`src/rtl/axi_rd_arbiter.sv`:
```
// axi_rd_arbiter: round-robin sharing of one AXI read port (AR + R channels)
// between NUM_REQ requesters. One transaction is in flight at a time; the R
// burst is routed back combinationally to the granted requester until r_last.

`ifndef ADDR_BITS
`define ADDR_BITS 32
`endif
`ifndef LEN_BITS
`define LEN_BITS 8
`endif
`ifndef SIZE_BITS
`define SIZE_BITS 3
`endif
`ifndef DATA_BITS
`define DATA_BITS 32
`endif

module axi_rd_arbiter #(
    parameter int NUM_REQ = 4,
    parameter int ID_BITS = 2
) (
    input  logic                             aclk,
    input  logic                             areset_n,
    // requester side
    input  logic [NUM_REQ*`ADDR_BITS-1:0]    req_araddr,
    input  logic [NUM_REQ*`LEN_BITS-1:0]     req_arlen,
    input  logic [NUM_REQ*`SIZE_BITS-1:0]    req_arsize,
    input  logic [NUM_REQ*2-1:0]             req_arburst,
    input  logic [NUM_REQ*4-1:0]             req_arcache,
    input  logic [NUM_REQ-1:0]               req_arvalid,
    output logic [NUM_REQ-1:0]               req_arready,
    output logic [`DATA_BITS-1:0]            req_rdata,
    output logic [1:0]                       req_rresp,
    output logic                             req_rlast,
    output logic [NUM_REQ-1:0]               req_rvalid,
    input  logic [NUM_REQ-1:0]               req_rready,
    // AXI master AR channel
    output logic [`ADDR_BITS-1:0]            ar_addr,
    output logic [`LEN_BITS-1:0]             ar_len,
    output logic [`SIZE_BITS-1:0]            ar_size,
    output logic [1:0]                       ar_burst,
    output logic [3:0]                       ar_cache,
    output logic                             ar_valid,
    input  logic                             ar_ready,
    // AXI master R channel
    input  logic [`DATA_BITS-1:0]            r_data,
    input  logic [1:0]                       r_resp,
    input  logic                             r_last,
    input  logic                             r_valid,
    output logic                             r_ready,
    // status
    output logic                             busy,
    output logic [ID_BITS-1:0]               grant_id,
    output logic                             len_err
);

    localparam logic [1:0] ST_IDLE = 2'd0;
    localparam logic [1:0] ST_ADDR = 2'd1;
    localparam logic [1:0] ST_DATA = 2'd2;

    // One extra bit so an overlong burst cannot wrap back onto ar_len.
    localparam int CNT_BITS = `LEN_BITS + 1;

    logic [1:0]              state_r;
    logic [ID_BITS-1:0]      ptr_r;
    logic [ID_BITS-1:0]      grant_id_r;
    logic [CNT_BITS-1:0]     beat_cnt_r;
    logic                    len_err_r;
    logic                    ar_valid_r;
    logic [`ADDR_BITS-1:0]   ar_addr_r;
    logic [`LEN_BITS-1:0]    ar_len_r;
    logic [`SIZE_BITS-1:0]   ar_size_r;
    logic [1:0]              ar_burst_r;
    logic [3:0]              ar_cache_r;

    logic                    win_found_s;
    logic [ID_BITS-1:0]      win_idx_s;
    logic                    grant_fire_s;
    logic                    beat_s;
    logic                    cnt_at_len_s;
    logic                    len_bad_s;
    logic [ID_BITS-1:0]      ptr_next_s;
    logic [CNT_BITS-1:0]     cnt_next_s;
    logic [`ADDR_BITS-1:0]   win_addr_s;
    logic [`LEN_BITS-1:0]    win_len_s;
    logic [`SIZE_BITS-1:0]   win_size_s;
    logic [1:0]              win_burst_s;
    logic [3:0]              win_cache_s;

    // Requester index 'offs' positions after 'base', wrapping at NUM_REQ.
    function automatic logic [ID_BITS-1:0] rr_index(input logic [ID_BITS-1:0] base,
                                                    input int offs);
        int sum;
        sum = int'(base) + offs;
        if (sum >= NUM_REQ) begin
            sum = sum - NUM_REQ;
        end else begin
            sum = sum;
        end
        return ID_BITS'(sum);
    endfunction

    // Round-robin search: scanning downward leaves the lowest offset from ptr as winner.
    always_comb begin
        win_found_s = 1'b0;
        win_idx_s   = '0;
        for (int k = NUM_REQ - 1; k >= 0; k--) begin
            if (req_arvalid[rr_index(ptr_r, k)]) begin
                win_found_s = 1'b1;
                win_idx_s   = rr_index(ptr_r, k);
            end else begin
                win_found_s = win_found_s;
                win_idx_s   = win_idx_s;
            end
        end
    end

    // Fields of the winning requester, ready to be captured on grant.
    always_comb begin
        win_addr_s  = req_araddr [int'(win_idx_s) * `ADDR_BITS +: `ADDR_BITS];
        win_len_s   = req_arlen  [int'(win_idx_s) * `LEN_BITS  +: `LEN_BITS];
        win_size_s  = req_arsize [int'(win_idx_s) * `SIZE_BITS +: `SIZE_BITS];
        win_burst_s = req_arburst[int'(win_idx_s) * 2 +: 2];
        win_cache_s = req_arcache[int'(win_idx_s) * 4 +: 4];
    end

    // Grant, beat and burst-length bookkeeping terms.
    always_comb begin
        grant_fire_s = (state_r == ST_IDLE) && win_found_s;
        beat_s       = (state_r == ST_DATA) && r_valid && r_ready;
        cnt_at_len_s = (beat_cnt_r == {1'b0, ar_len_r});
        if (r_last) begin
            len_bad_s = !cnt_at_len_s;
        end else begin
            len_bad_s = cnt_at_len_s;
        end
        if (grant_id_r == ID_BITS'(NUM_REQ - 1)) begin
            ptr_next_s = '0;
        end else begin
            ptr_next_s = grant_id_r + ID_BITS'(1);
        end
        if (beat_cnt_r == {CNT_BITS{1'b1}}) begin
            cnt_next_s = beat_cnt_r;
        end else begin
            cnt_next_s = beat_cnt_r + CNT_BITS'(1);
        end
    end

    // Accept strobe goes to the winner in the same IDLE cycle it is chosen.
    always_comb begin
        req_arready = '0;
        if (grant_fire_s) begin
            req_arready[win_idx_s] = 1'b1;
        end else begin
            req_arready = '0;
        end
    end

    // R-channel routing: only the granted requester sees valid / drives ready.
    always_comb begin
        req_rvalid = '0;
        r_ready    = 1'b0;
        if (state_r == ST_DATA) begin
            req_rvalid[grant_id_r] = r_valid;
            r_ready                = req_rready[grant_id_r];
        end else begin
            req_rvalid = '0;
            r_ready    = 1'b0;
        end
    end

    // Arbiter FSM, AR field capture, beat counter and sticky length error.
    always_ff @(posedge aclk or negedge areset_n) begin
        if (!areset_n) begin
            state_r    <= ST_IDLE;
            ptr_r      <= '0;
            grant_id_r <= '0;
            beat_cnt_r <= '0;
            len_err_r  <= 1'b0;
            ar_valid_r <= 1'b0;
            ar_addr_r  <= '0;
            ar_len_r   <= '0;
            ar_size_r  <= '0;
            ar_burst_r <= 2'b00;
            ar_cache_r <= 4'b0000;
        end else begin
            case (state_r)
                ST_IDLE: begin
                    if (grant_fire_s) begin
                        state_r    <= ST_ADDR;
                        grant_id_r <= win_idx_s;
                        beat_cnt_r <= '0;
                        ar_valid_r <= 1'b1;
                        ar_addr_r  <= win_addr_s;
                        ar_len_r   <= win_len_s;
                        ar_size_r  <= win_size_s;
                        ar_burst_r <= win_burst_s;
                        ar_cache_r <= win_cache_s;
                    end else begin
                        state_r <= ST_IDLE;
                    end
                end
                ST_ADDR: begin
                    if (ar_ready) begin
                        state_r    <= ST_DATA;
                        ar_valid_r <= 1'b0;
                    end else begin
                        state_r <= ST_ADDR;
                    end
                end
                ST_DATA: begin
                    if (beat_s) begin
                        beat_cnt_r <= cnt_next_s;
                        if (len_bad_s) begin
                            len_err_r <= 1'b1;
                        end else begin
                            len_err_r <= len_err_r;
                        end
                        if (r_last) begin
                            state_r <= ST_IDLE;
                            ptr_r   <= ptr_next_s;
                        end else begin
                            state_r <= ST_DATA;
                        end
                    end else begin
                        state_r <= ST_DATA;
                    end
                end
                default: begin
                    state_r    <= ST_IDLE;
                    ar_valid_r <= 1'b0;
                end
            endcase
        end
    end

    // Output mapping.
    always_comb begin
        ar_addr   = ar_addr_r;
        ar_len    = ar_len_r;
        ar_size   = ar_size_r;
        ar_burst  = ar_burst_r;
        ar_cache  = ar_cache_r;
        ar_valid  = ar_valid_r;
        busy      = (state_r != ST_IDLE);
        grant_id  = grant_id_r;
        len_err   = len_err_r;
        req_rdata = r_data;
        req_rresp = r_resp;
        req_rlast = r_last;
    end

endmodule

```
`config.mk`:
```
export PLATFORM = asap7
export DESIGN_NAME = axi_rd_arbiter
export DESIGN_NICKNAME = d
export VERILOG_FILES = /design/src/rtl/axi_rd_arbiter.sv
export SDC_FILE = /design/constraint.sdc
export NUM_CORES = 1
export LEC_CHECK = 0
export BUFFER_PORTS_ARGS = -buffer_cell BUFx2_ASAP7_75t_R
export CAP_MARGIN = 20
export CORE_MARGIN = 1
export CORE_UTILIZATION = 35
export CORNER = BC
export CTS_CLUSTER_SIZE = 16
export DETAILED_ROUTE_END_ITERATION = 10
export GPL_TIMING_DRIVEN = 0
export PLACE_DENSITY = 0.68
export SLEW_MARGIN = 20
export SYNTH_ARGS = -nofsm -noshare
export SYNTH_HDL_FRONTEND = slang
export SYNTH_SLANG_ARGS = --single-unit
```
`constraint.sdc`:
```
# times in ps, capacitances in fF
create_clock -name aclk -period 465 [get_ports aclk]
set_input_delay 69.75 -clock aclk [delete_from_list [all_inputs] [get_ports aclk]]
set_output_delay 69.75 -clock aclk [all_outputs]
set_load 0.5 [all_outputs]
```
Word-level counts from Yosys, hierarchy flattened --
Index checks and enable logic that the tools add are counted.
Cells by class: muxes and demuxes 43, equal/unequal tests 9, $lt $le $gt $ge 12, bitwise operators 2, shifts and indexed selects 5, multipliers 1, reductions and logical operators 14, $add $sub $neg 9
Operators by type and width (count):
- $shiftx A128 B8 Y32 | 1
- $shiftx A32 B6 Y8 | 1
- $mux W9 | 3
- $mux W2 | 12
- $lt A2 B3 Y1 const B | 6
- $pmux W9 S2 | 1
- $mux W1 | 16
- $shiftx A16 B5 Y4 | 1
- $shiftx A12 B5 Y3 | 1
- $bmux W1 S2 | 5
- $add A9 B1 Y9 const B | 1
- $eq A9 B8 Y1 | 1
- $eq A9 B9 Y1 const B | 1
- $ge A3 B3 Y1 const B | 3
- $reduce_and A3 Y1 | 3
- $mux W4 | 2
- $ne A2 B2 Y1 const B | 4
- $shiftx A8 B4 Y2 | 1
- $sub A2 B1 Y2 const B | 4
- $add A2 B2 Y3 const B | 2
- $pmux W2 S3 | 1
- $logic_and A1 B1 Y1 | 5
- $and A4 B4 Y4 | 1
- $demux W1 S2 | 2
- 14 further kinds | 17
Storage, ports and cells: input port bits 243, register bits after elaboration 66, logic and storage cells 106, output and inout port bits 98

Logic depth before layout (Yosys ltp) --
Gate-level depths: netlist of the first run.
depth in word-level cells 14, gate-level depth with buffers 8, depth with buffers taken out 6

Least setup slack after synthesis of the first run --
OpenSTA, ideal clock, no wires.
path kind input -> output, from in req_arvalid[0], to out req_arready[2], data required time 395.2 ps, path buffers 3, arrival time 215.4 ps, stages 7, slack 179.9 ps, path through OR4x2 > AND3x2 > OA211x2 > BUFx6f > BUFx6f > BUFx4f > AND2x2
On the way: cells in the longest elaborated chain, start to end 11, elaborated cells between the ends (all ways) 23, those cells by class order compare: 2; mux: 19; reduce/logical: 2
RTL lines:
- from (decl) | RTL line 30 | input logic [NUM_REQ-1:0] req_arvalid,
- $bmux W1 S2 | RTL line 108 | if (req_arvalid[rr_index(ptr_r, k)]) begin
- $mux W1 (implied by the code) | RTL line 108
- $mux W2 (4 in series) | RTL line 108
- $lt A2 B3 Y1 (implied by the code) / $ge A2 B1 Y1 (equally long branches) | RTL line 153 | req_arready[win_idx_s] = 1'b1;
- $logic_and A1 B1 Y1 (implied by the code) | RTL line 153
- $mux W1 (implied by the code) | RTL line 153
- $demux W1 S2 | RTL line 153
- $mux W4 (*) | RTL line 152 | if (grant_fire_s) begin
- to (decl) | RTL line 31 | output logic [NUM_REQ-1:0] req_arready,
Every way passes the cells marked *; elsewhere a longest branch is shown, timed or not. The select of a mux whose other input is x is not followed.

Worst setup path after layout of the first run --
from reg ptr_r[1], to out req_arready[1]
On the way: cells in the longest elaborated chain, start to end 14, elaborated cells between the ends (all ways) 38, those cells by class add/sub: 7; order compare: 6; mux: 23; reduce/logical: 2
RTL lines:
- from (decl) | RTL line 65 | logic [ID_BITS-1:0] ptr_r;
- from (signal assigned) | RTL line 221 | ptr_r <= ptr_next_s;
- $add A2 B2 Y3 | RTL line 94 | sum = int'(base) + offs;
- $ge A3 B3 Y1 / $sub A2 B1 Y2 (equally long branches) | RTL line 95, 96
- $mux W2 | RTL line 95 | if (sum >= NUM_REQ) begin
- $bmux W1 S2 | RTL line 108
- $mux W1 (implied by the code) | RTL line 108
- $mux W2 (4 in series) | RTL line 108
- $lt A2 B3 Y1 (implied by the code) / $ge A2 B1 Y1 (equally long branches) | RTL line 153
- $logic_and A1 B1 Y1 (implied by the code) | RTL line 153
- $mux W1 (implied by the code) | RTL line 153
- $demux W1 S2 | RTL line 153
- $mux W4 (*) | RTL line 152
Marked as above.

==> results of run 1 <==
==> path summary, 6_finish.rpt <==
| check | end | slack, ps | cells past startpoint |
|---|---|---|---|
| worst max-delay path | req_arready[1] | 111 | 8 |
| worst min-delay path | beat_cnt_r[6] | 21 | 1 |
| worst max register to register | ar_size[2] | 217 | 8 |
| worst min register to register | len_err | 38 | 1 |
| max in group asynchronous | ar_addr[22] | 360 | 3 |
| min in group aclk | len_err | 38 | 1 |
==> sequential cells by signal, summed over array words and instances, names as in the netlist <==
signal,flops
ar_size,3
len_err,1
beat_cnt_r,9
ar_addr,32
ar_cache,4
ptr_r,2
ar_burst,2
ar_len,8
state_r,2
ar_valid,1
grant_id,2
==> worst max-delay path, stage by stage (launching register included) <==
cell         delay (ps)
DFFASRHQNx1          59
AND2x2               24
AO21x1               19
AOI221x1             14
BUFx3                23
BUFx2                28
BUFx2                29
AND3x1               22
BUFx2                13
==> metrics by stage <==
step | utilization [%] | power (uW) | setup WS [ps] | std cells | instance area, um^2
2_1_floorplan | - | 1107 | 179.9 | 676 | 76.57
3_3_place_gp | 49.24 | 1364 | 136.7 | 1088 | 102.0
3_5_place_dp | 49.24 | 1368 | 137.1 | 1088 | 102.0
4_1_cts | 50.16 | 1528 | 112.2 | 1104 | 103.9
5_1_grt | 50.47 | 1582 | 103.0 | 1106 | 104.5
6_report | 50.47 | 1524 | 111.4 | 1106 | 104.5
==> power by group <==
| part | internal (uW) | switching [uW] |
|---|---|---|
| clock network | 69.7 | 92.3 |
| logic | 516 | 452 |
| registers | 342 | 52.2 |
==> routing by layer <==
layer,GRT usage [%],share of wire (%),vias to the layer above
M7,0,0,-
M1,-,-,2770
M6,0,0,0
M2,22.99,35,3650
M5,5.561,8.8,0
M4,5.731,15,199
M3,19.06,41,623
==> area by class of cell <==
cell class / count / area share, %
tap: 106 / 2.957
tie: 66 / 2.762
inverter: 69 / 2.901
timing repair buffer: 308 / 21.96
clock inverter: 6 / 0.7253
multi-input combinational: 390 / 37.38
sequential: 66 / 23.94
clock buffer: 10 / 1.102
buffer: 85 / 6.277
==> cells by family (layout without fill, tap and decap cells) <==
| family | after synthesis | in the layout | share of synthesized area (%) |
|---|---|---|---|
| AND/OR/NAND/NOR | 227 | 227 | 28.34 |
| other | 1 | 66 | 0.05932 |
| AO/OA/AOI/OAI | 153 | 153 | 22.48 |
| flip-flops | 66 | 66 | 33.93 |
| XOR/XNOR | 10 | 10 | 2.175 |
| buffers and inverters | 154 | 478 | 13.01 |
==> cells in the mapped netlist, drive strengths merged <==
cell type  count  area [um^2]
BUF           85        6.561
NOR3           1       0.1604
AND3          60        5.263
NAND2          7       0.6124
AO32           1       0.1166
NOR2           3       0.3208
XOR2           1       0.1604
AO31           2       0.4666
AND4          24        2.449
OA211          5       0.5832
AOI21          1       0.1166
OA21          33        3.368
AOI221         1       0.2041
DFFASRHQN     66        25.02
AO221         32        4.666
TIEHI          1      0.04374
OAI21          8       0.9331
XNOR2          9        1.443
INV           69        3.033
OR3            6       0.5249
NAND3          1       0.2916
OR4           22        2.260
AO21          70        6.124
AND2          99        8.661
OR2            4       0.3499
==> impl_metrics.json, run 1 <==
{
  "setup_viol": 0,
  "dieArea_um2": 272.7,
  "hpwl_um": 1969,
  "drt-total-wl_um": 2478,
  "status": "completed",
  "cts_buffers": 9,
  "postCtsSetupBuffers": 0,
  "drtIter0Drc": 157,
  "drc": 0,
  "grt_overflow": 0,
  "firstDrtPassIters": 3,
  "wl_m2_um": 861,
  "clk_pin_slew_ps": 20,
  "cts.path.max_buffers": 2,
  "netlist_instances": 611,
  "grt_max_degree": 67,
  "core_um2": 207.1,
  "grt_pass1_wl_um": 3592,
  "fin_crit_ps": 353.6,
  "path_class": "reg -> out",
  "yosysUniqueCellTypes": 32,
  "power_density_nw_per_um2": 14580,
  "drive_above_1_share_pct": 56.70,
  "hold_slack_ps": 21.48,
  "grtUsageTotal_pct": 10.74,
  "start_util_pct": 35.60,
  "hold_violations": 0,
  "grt_setup_unrepaired": "no",
  "tns_ps": 0,
  "vias": 7242,
  "required_ps": 395,
  "cts.sinks": 66,
  "layout_commonest_cell": "BUFx2",
  "vdd.ir_drop.worst_mv": 3.184,
  "r2r-start": "ptr_r[1]",
  "syn_area_per_cell_um2": 0.1207,
  "p_leak_uw": 0.05839,
  "htreeDepth": 3,
  "grt_pass1_vias": 6989,
  "wl_m3_um": 1020,
  "root_buffer": "BUFx4",
  "cp_max_fo": 10,
  "min_path_type": "in -> async",
  "fillers": 1243,
  "start_kind": "flip-flop",
  "area_delta_synth_final_pct": 41.76,
  "die_w_um": 16.51,
  "cts_tree": "done",
  "max_freq_mhz": 2828,
  "slew_headroom_pct": 82.61,
  "clock_latency_ps": 48,
  "ioPinCount": 341,
  "fp.dieH_um": 16.51,
  "ant_nets": 0,
  "wl_m4_um": 377,
  "place_congestion": 0.5597,
  "yosys_register_bits": 66,
  "nets": 1238,
  "cts_resized": 0,
  "cts_hold_buf": 0,
  "worst_pin_slew_ps": 55.65,
  "worst_setup_path_end_kind": "output port",
  "arrival_ps": 284,
  "min_period_over_period_pct": 76.04,
  "drv_slew": 0,
  "clock_skew_ps": 3.324,
  "regArea_um2": 25.02,
  "diodes": 0,
  "fp-row-count": 53,
  "routed_via_density": 6.548,
  "synth_warnings": 1,
  "seq_area_frac_synth_pct": 33.93,
  "synth_area_um2": 73.73,
  "wl_per_cell_um": 2.241,
  "multi_input_area_um2": 39.07,
  "layout_common_cells": "382 x BUFx2, 99 x AND2x2, 70 x AO21x1",
  "port-buffer-count": 306,
  "startpoint": "ptr_r[1]",
  "cap_violations": 0
}
(Power assumes the default switching activity.)
==> run 2, diff against run 1 <==
--- a/config.mk
+++ b/config.mk
@@ -5,6 +5,7 @@
 export SDC_FILE = /design/constraint.sdc
 export NUM_CORES = 1
 export LEC_CHECK = 0
+export ABC_AREA = 1
 export BUFFER_PORTS_ARGS = -buffer_cell BUFx2_ASAP7_75t_R
 export CAP_MARGIN = 20
 export CORE_MARGIN = 1
@@ -13,7 +14,7 @@
 export CTS_CLUSTER_SIZE = 16
 export DETAILED_ROUTE_END_ITERATION = 10
 export GPL_TIMING_DRIVEN = 0
-export PLACE_DENSITY = 0.68
+export PLACE_DENSITY = 0.67
 export SLEW_MARGIN = 20
 export SYNTH_ARGS = -nofsm -noshare
 export SYNTH_HDL_FRONTEND = slang
==> constraint.sdc (replaced) <==
# times in ps, capacitances in fF
create_clock -name aclk -period 320 [get_ports aclk]
set_input_delay 48 -clock aclk [delete_from_list [all_inputs] [get_ports aclk]]
set_output_delay 48 -clock aclk [all_outputs]
set_load 0.5 [all_outputs]
==> run 2 against run 1 <==
  * Global-route usage shrank 0.77 points
  * Clock-buffer cell count grew 3
  * Final cell count grew 25%
  * Synthesized cell count grew 39%
  * Die area grew 25%
  * Total power grew to 2.7 times the previous value
  * Wire length grew 12%
  * Via count grew 13%
  * Critical path type unchanged
  * Critical endpoint is now req_arready[2]
  * Largest cell class unchanged
==> impl_metrics.json, run 2 <==
{
  "post-synth-top-count-cell": "INVx1",
  "ant_nets": 0,
  "htreeDepth": 3,
  "min_path_type": "in -> async",
  "cts_buffers": 9,
  "netlist_instances": 848,
  "clock_skew_ps": 3.355,
  "yosysTopAreaCell": "DFFASRHQNx1",
  "place_congestion": 0.5500,
  "root_buffer": "BUFx4",
  "grt_overflow": 0,
  "worst_setup_path_end_kind": "output port",
  "status": "completed",
  "path_class": "reg -> out",
  "fp.dieH_um": 18.43,
  "cts_tree": "done",
  "layout_commonest_cell": "BUFx2",
  "drt-total-wl_um": 2767,
  "hpwl_um": 2287,
  "drtIter0Drc": 83,
  "syn_area_per_cell_um2": 0.1115,
  "synth.top_cell.area_share_pct": 26.47,
  "cts.path.max_buffers": 2,
  "grt_pass1_vias": 8251,
  "grtUsageTotal_pct": 9.969,
  "start_kind": "flip-flop",
  "drive_above_1_share_pct": 38.14,
  "finalPower_uw": 4101,
  "fin_ws_ps": 5.152,
  "die_w_um": 18.43,
  "grt_max_degree": 67,
  "multi_input_area_um2": 55.64,
  "grt_setup_unrepaired": "yes",
  "p_leak_uw": 0.06795,
  "nets": 1499,
  "final_core_utilization_pct": 48.62,
  "ys.flop_type": "DFFASRHQNx1",
  "seq_area_frac_synth_pct": 26.47,
  "cts.sinks": 66,
  "setup_viol": 0,
  "regArea_um2": 25.02,
  "synth_area_um2": 94.54,
  "wl_per_cell_um": 2.004,
  "worst_pin_slew_ps": 67.00,
  "layout_common_cells": "366 x BUFx2, 181 x INVx1, 102 x AOI21x1",
  "cp_max_fo": 6,
  "fp-row-count": 60,
  "synth_warnings": 1,
  "clock_latency_ps": 47,
  "cap_violations": 0,
  "diodes": 0,
  "fillers": 1547,
  "hold_violations": 0,
  "fin_crit_ps": 314.8,
  "vias": 8173,
  "required_ps": 272,
  "yosys_register_bits": 66,
  "async_flop_share_pct": 100.0,
  "instances_no_fill": 1381,
  "place_inst": 1339,
  "yosysUniqueCellTypes": 27,
  "max_freq_mhz": 3176,
  "slew_headroom_pct": 79.06,
  "dieArea_um2": 339.8,
  "synth_commonest_cells": "181 x INVx1, 103 x NAND2x1, 102 x AOI21x1",
  "ioPinCount": 341,
  "power_density_nw_per_um2": 31830,
  "area_delta_synth_final_pct": 36.32,
  "startpoint": "ptr_r[0]",
  "drv_slew": 0,
  "largest_reg_flops": 32,
  "start_util_pct": 35.67,
  "grt_pass1_wl_um": 4248,
  "drc": 0,
  "port-buffer-count": 306,
  "core_um2": 265.1,
  "routed_via_density": 5.918,
  "vdd.ir_drop.worst_mv": 10.45,
  "r2r-start": "ptr_r[0]",
  "ys_top_cells_by_area": "DFFASRHQNx1 26%, AOI21x1 13%, OAI21x1 11%, NAND2x1 9.5%, NOR2x1 9.1%",
  "clk_pin_slew_ps": 19,
  "min_period_over_period_pct": 98.39,
  "firstDrtPassIters": 3,
  "place_ws_ps": -11.26,
  "arrival_ps": 267
}
run 2: kinds of logic after synthesis:
group	Yosys count	share of synthesized area, %
buffers and inverters	262	15.28
AO/OA/AOI/OAI	216	26.08
flip-flops	66	26.47
XOR/XNOR	16	2.745
AND/OR/NAND/NOR	287	29.38
other	1	0.04627
run 2: routing by layer:
| layer | share of wire [%] | routed length, um | track usage [%] | up-vias |
|---|---|---|---|---|
| M3 | 43 | 1196 | 17.94 | 539 |
| M5 | 10 | 277 | 6.055 | 0 |
| M6 | 0 | 0 | 0 | 0 |
| M7 | 0 | 0 | 0 | - |
| M2 | 35 | 960 | 20.67 | 4096 |
| M4 | 12 | 333 | 4.950 | 221 |
| M1 | - | - | - | 3317 |
run 2: stage by stage:
stage                     TNS (ps)  area (um^2)  hold slack (ps)
after global routing        -14.56        128.9            7.528
final                            0        128.9            9.923
after detailed placement    -21.87        123.2            37.68
after global placement      -22.59        123.2            37.04
after CTS                   -4.977        126.7            9.198
after floorplan                  0        97.38            31.10
run 2: timing repair:
action                                 CTS  global route
gates resized for setup                 23             5
gates cloned                             0             1
setup buffers                           12            16
endpoints found under the hold margin    0             6
pin swaps                               10            10
hold buffers                             0             1
setup endpoints to repair                4             4
run 2: power by group:
part | switching [uW] | internal [uW]
Clock | 123 | 116
Combinational | 1970 | 1270
Sequential | 108 | 519
run 2: path summary, 6_finish.rpt:
path / slack [ps] / cells past startpoint / endpoint
worst max-delay path: 5 / 12 / req_arready[2]
worst min-delay path: 10 / 2 / ar_addr[20]
worst max register to register: 25 / 15 / ar_burst[0]
worst min register to register: 37 / 1 / len_err
max in group asynchronous: 258 / 3 / ar_addr[1]
min in group aclk: 11 / 3 / ar_addr[3]
run 2: area by class of cell:
type | instances | share of cell area, %
sequential | 66 | 19.41
inverter | 183 | 6.268
tie | 66 | 2.240
clock buffer | 13 | 1.143
multi-input combinational | 519 | 43.17
buffer | 73 | 4.876
tap | 120 | 2.715
clock inverter | 3 | 0.2036
timing repair buffer | 338 | 19.97
run 2: worst max-delay path: stages, from the launching register on:
cell,delay [ps]
DFFASRHQNx1,44
BUFx6f,19
BUFx12f,16
NAND2x1,10
NAND2x1,14
NOR2x1,11
NOR2x1,11
AOI21x1,19
NAND2x2,12
NAND2x2,15
BUFx6f,16
AND2x2,15
BUFx2,12
==> run 3, diff against run 2 <==
--- a/config.mk
+++ b/config.mk
@@ -9,12 +9,12 @@
 export BUFFER_PORTS_ARGS = -buffer_cell BUFx2_ASAP7_75t_R
 export CAP_MARGIN = 20
 export CORE_MARGIN = 1
-export CORE_UTILIZATION = 35
+export CORE_UTILIZATION = 45
 export CORNER = BC
 export CTS_CLUSTER_SIZE = 16
 export DETAILED_ROUTE_END_ITERATION = 10
 export GPL_TIMING_DRIVEN = 0
-export PLACE_DENSITY = 0.67
+export PLACE_DENSITY = 0.82
 export SLEW_MARGIN = 20
 export SYNTH_ARGS = -nofsm -noshare
 export SYNTH_HDL_FRONTEND = slang
==> run 3 against run 2 <==
  * Worst setup slack better by 0.77 ps
  * Maximum frequency grew 0.24%
  * Combinational power fell by 1%
  * Critical path type unchanged
==> impl_metrics.json, run 3 (synthesis results as in run 2) <==
{
  "status": "completed",
  "p_sw_uw": 2190,
  "drv_slew": 0,
  "power_frac_clock_pct": 6.2,
  "p_leak_uw": 0.06784,
  "area_delta_synth_final_pct": 35.47,
  "design_area_um2": 128.1,
  "cp_top_family": "simple AND/OR/NAND/NOR gates",
  "ant_nets": 0,
  "crit_cells": 12,
  "hold_violations": 0,
  "fin_ws_ps": 5.919,
  "routed_via_density": 6.153,
  "cts.sinks": 66,
  "min_path_type": "in -> async",
  "wl_m2_um": 850,
  "drtIter0Drc": 120,
  "worst_pin_slew_ps": 85.45,
  "diodes": 0,
  "die_w_um": 16.49,
  "cts_hold_buf": 0,
  "firstDrtPassIters": 4,
  "vias": 8368,
  "rr_worst_depth": 15,
  "setup_viol": 0,
  "cts.path.max_buffers": 2,
  "fp.dieH_um": 16.49,
  "crit_slowest_cell": "DFFASRHQNx1",
  "sw_frac_of_total_pct": 53.71,
  "grtUsageTotal_pct": 12.18,
  "dieArea_um2": 272.1,
  "critPathBufInv": 4,
  "path_class": "reg -> out",
  "worst_setup_path_end_kind": "output port",
  "wl_m4_um": 381,
  "arrival_ps": 266,
  "cts_tree": "done",
  "cts_buffers": 9,
  "tns_ps": 0,
  "drt-total-wl_um": 2718,
  "drive_above_1_share_pct": 37.88,
  "grt_overflow": 0,
  "nets": 1492,
  "wl_m3_um": 1210,
  "drc": 0,
  "cap_violations": 0,
  "place_area_um2": 122.8,
  "place_ws_ps": -9.206,
  "power_frac_comb_pct": 78.4,
  "clock_skew_ps": 2.764,
  "startpoint": "ptr_r[0]",
  "internal_power_uw": 1887,
  "hpwl_um": 2253,
  "fillers": 1216,
  "reg2reg_slack_ps": 20,
  "cpPeakStageDelay_ps": 43,
  "min_period_over_period_pct": 98.15,
  "wl_per_cell_um": 1.999,
  "layout_commonest_cell": "BUFx2",
  "fp-row-count": 53,
  "power_density_nw_per_um2": 31840,
  "start_util_pct": 45.82,
  "required_ps": 272,
  "ioPinCount": 341,
  "clock_latency_ps": 47,
  "start_kind": "flip-flop",
  "slew_headroom_pct": 73.30,
  "instances_no_fill": 1360,
  "crit_chain": "BUFx6f > BUFx12f > NAND2x1 > NAND2x1 > NOR2x1 > NOR2x1 > AOI21x1 > NOR2x2 > NOR2x2 > BUFx12f > AND3x1 > BUFx3",
  "grt_setup_unrepaired": "yes",
  "grt_pass1_vias": 8510,
  "fin_crit_ps": 314.1,
  "place_congestion": 0.5873,
  "max_freq_mhz": 3184,
  "root_buffer": "BUFx4",
  "r2r-start": "ptr_r[0]",
  "port-buffer-count": 306,
  "vdd.ir_drop.worst_mv": 10.32,
  "core_um2": 206.3,
  "regToRegEndpoint": "ar_addr[31]",
  "largest_reg_flops": 32,
  "hold_slack_ps": 6.457,
  "place_inst": 1325,
  "clk_pin_slew_ps": 18,
  "cp_max_fo": 6,
  "cp-endpoint": "req_arready[3]",
  "htreeDepth": 3,
  "layout_common_cells": "363 x BUFx2, 180 x INVx1, 102 x AOI21x1",
  "grt_max_degree": 67,
  "seqPwrFrac_pct": 15.4,
  "grt_pass1_wl_um": 4106
}
-- run 3: cell count changes in the layout (fill, tap and decap cells not counted), sizes merged --
| cell | delta |
|---|---|
| BUF | -7 |
-- run 3: per-layer routing --
metal	track usage, %	up-vias
M1	-	3303
M2	24.02	4211
M3	23.43	618
M4	5.965	228
M5	6.777	6
M6	0	2
M7	0	-
-- run 3: power by group through the flow --
stage,logic [uW],registers (uW),clock network (uW)
6_report,3200,629,252
4_1_cts,3130,630,255
3_3_place_gp,2980,639,0
2_1_floorplan,2460,623,0
3_5_place_dp,3000,642,0
5_1_grt,3340,637,265
-- run 3: final cells by class --
cell class	instances	area [um^2]	area share (%)
clock buffer	13	1.633	1.275
clock inverter	3	0.2333	0.1821
multi-input combinational	519	55.70	43.49
buffer	74	6.430	5.020
sequential	66	25.02	19.54
tie	66	2.887	2.254
inverter	183	8.092	6.318
timing repair buffer	330	24.99	19.51
tap	106	3.091	2.413
-- run 3: what timing repair did --
action                     4_1_cts  5_1_grt
resized for setup               21       12
setup buffers                   11       10
pin swaps                        8        9
setup endpoints to repair        4        4
gates cloned                     0        1
-- run 3: worst register-to-register path: cells and delay by family (launching register included) --
kind / cells / stage delay [ps]
compound gates: 4 / 47
simple gates: 5 / 73
buf+inv: 6 / 123
flops: 1 / 43
-- run 3: worst min-delay path by stage --
stage | startpoint | end | slack (ps) | depth (start not counted)
2_1_floorplan | areset_n | ar_addr[0] | 31 | 0
3_3_place_gp | len_err | len_err | 37 | 1
3_5_place_dp | len_err | len_err | 38 | 1
4_1_cts | req_arburst[7] | ar_burst[1] | 10 | 3
5_1_grt | areset_n | ar_addr[15] | 7 | 1
6_report | areset_n | ar_addr[11] | 6 | 1
-- run 3: stage by stage --
step	power, uW	util (%)
2_1_floorplan	3084	-
3_3_place_gp	3614	59.51
3_5_place_dp	3645	59.51
4_1_cts	4013	61.18
5_1_grt	4246	62.07
6_report	4078	62.07
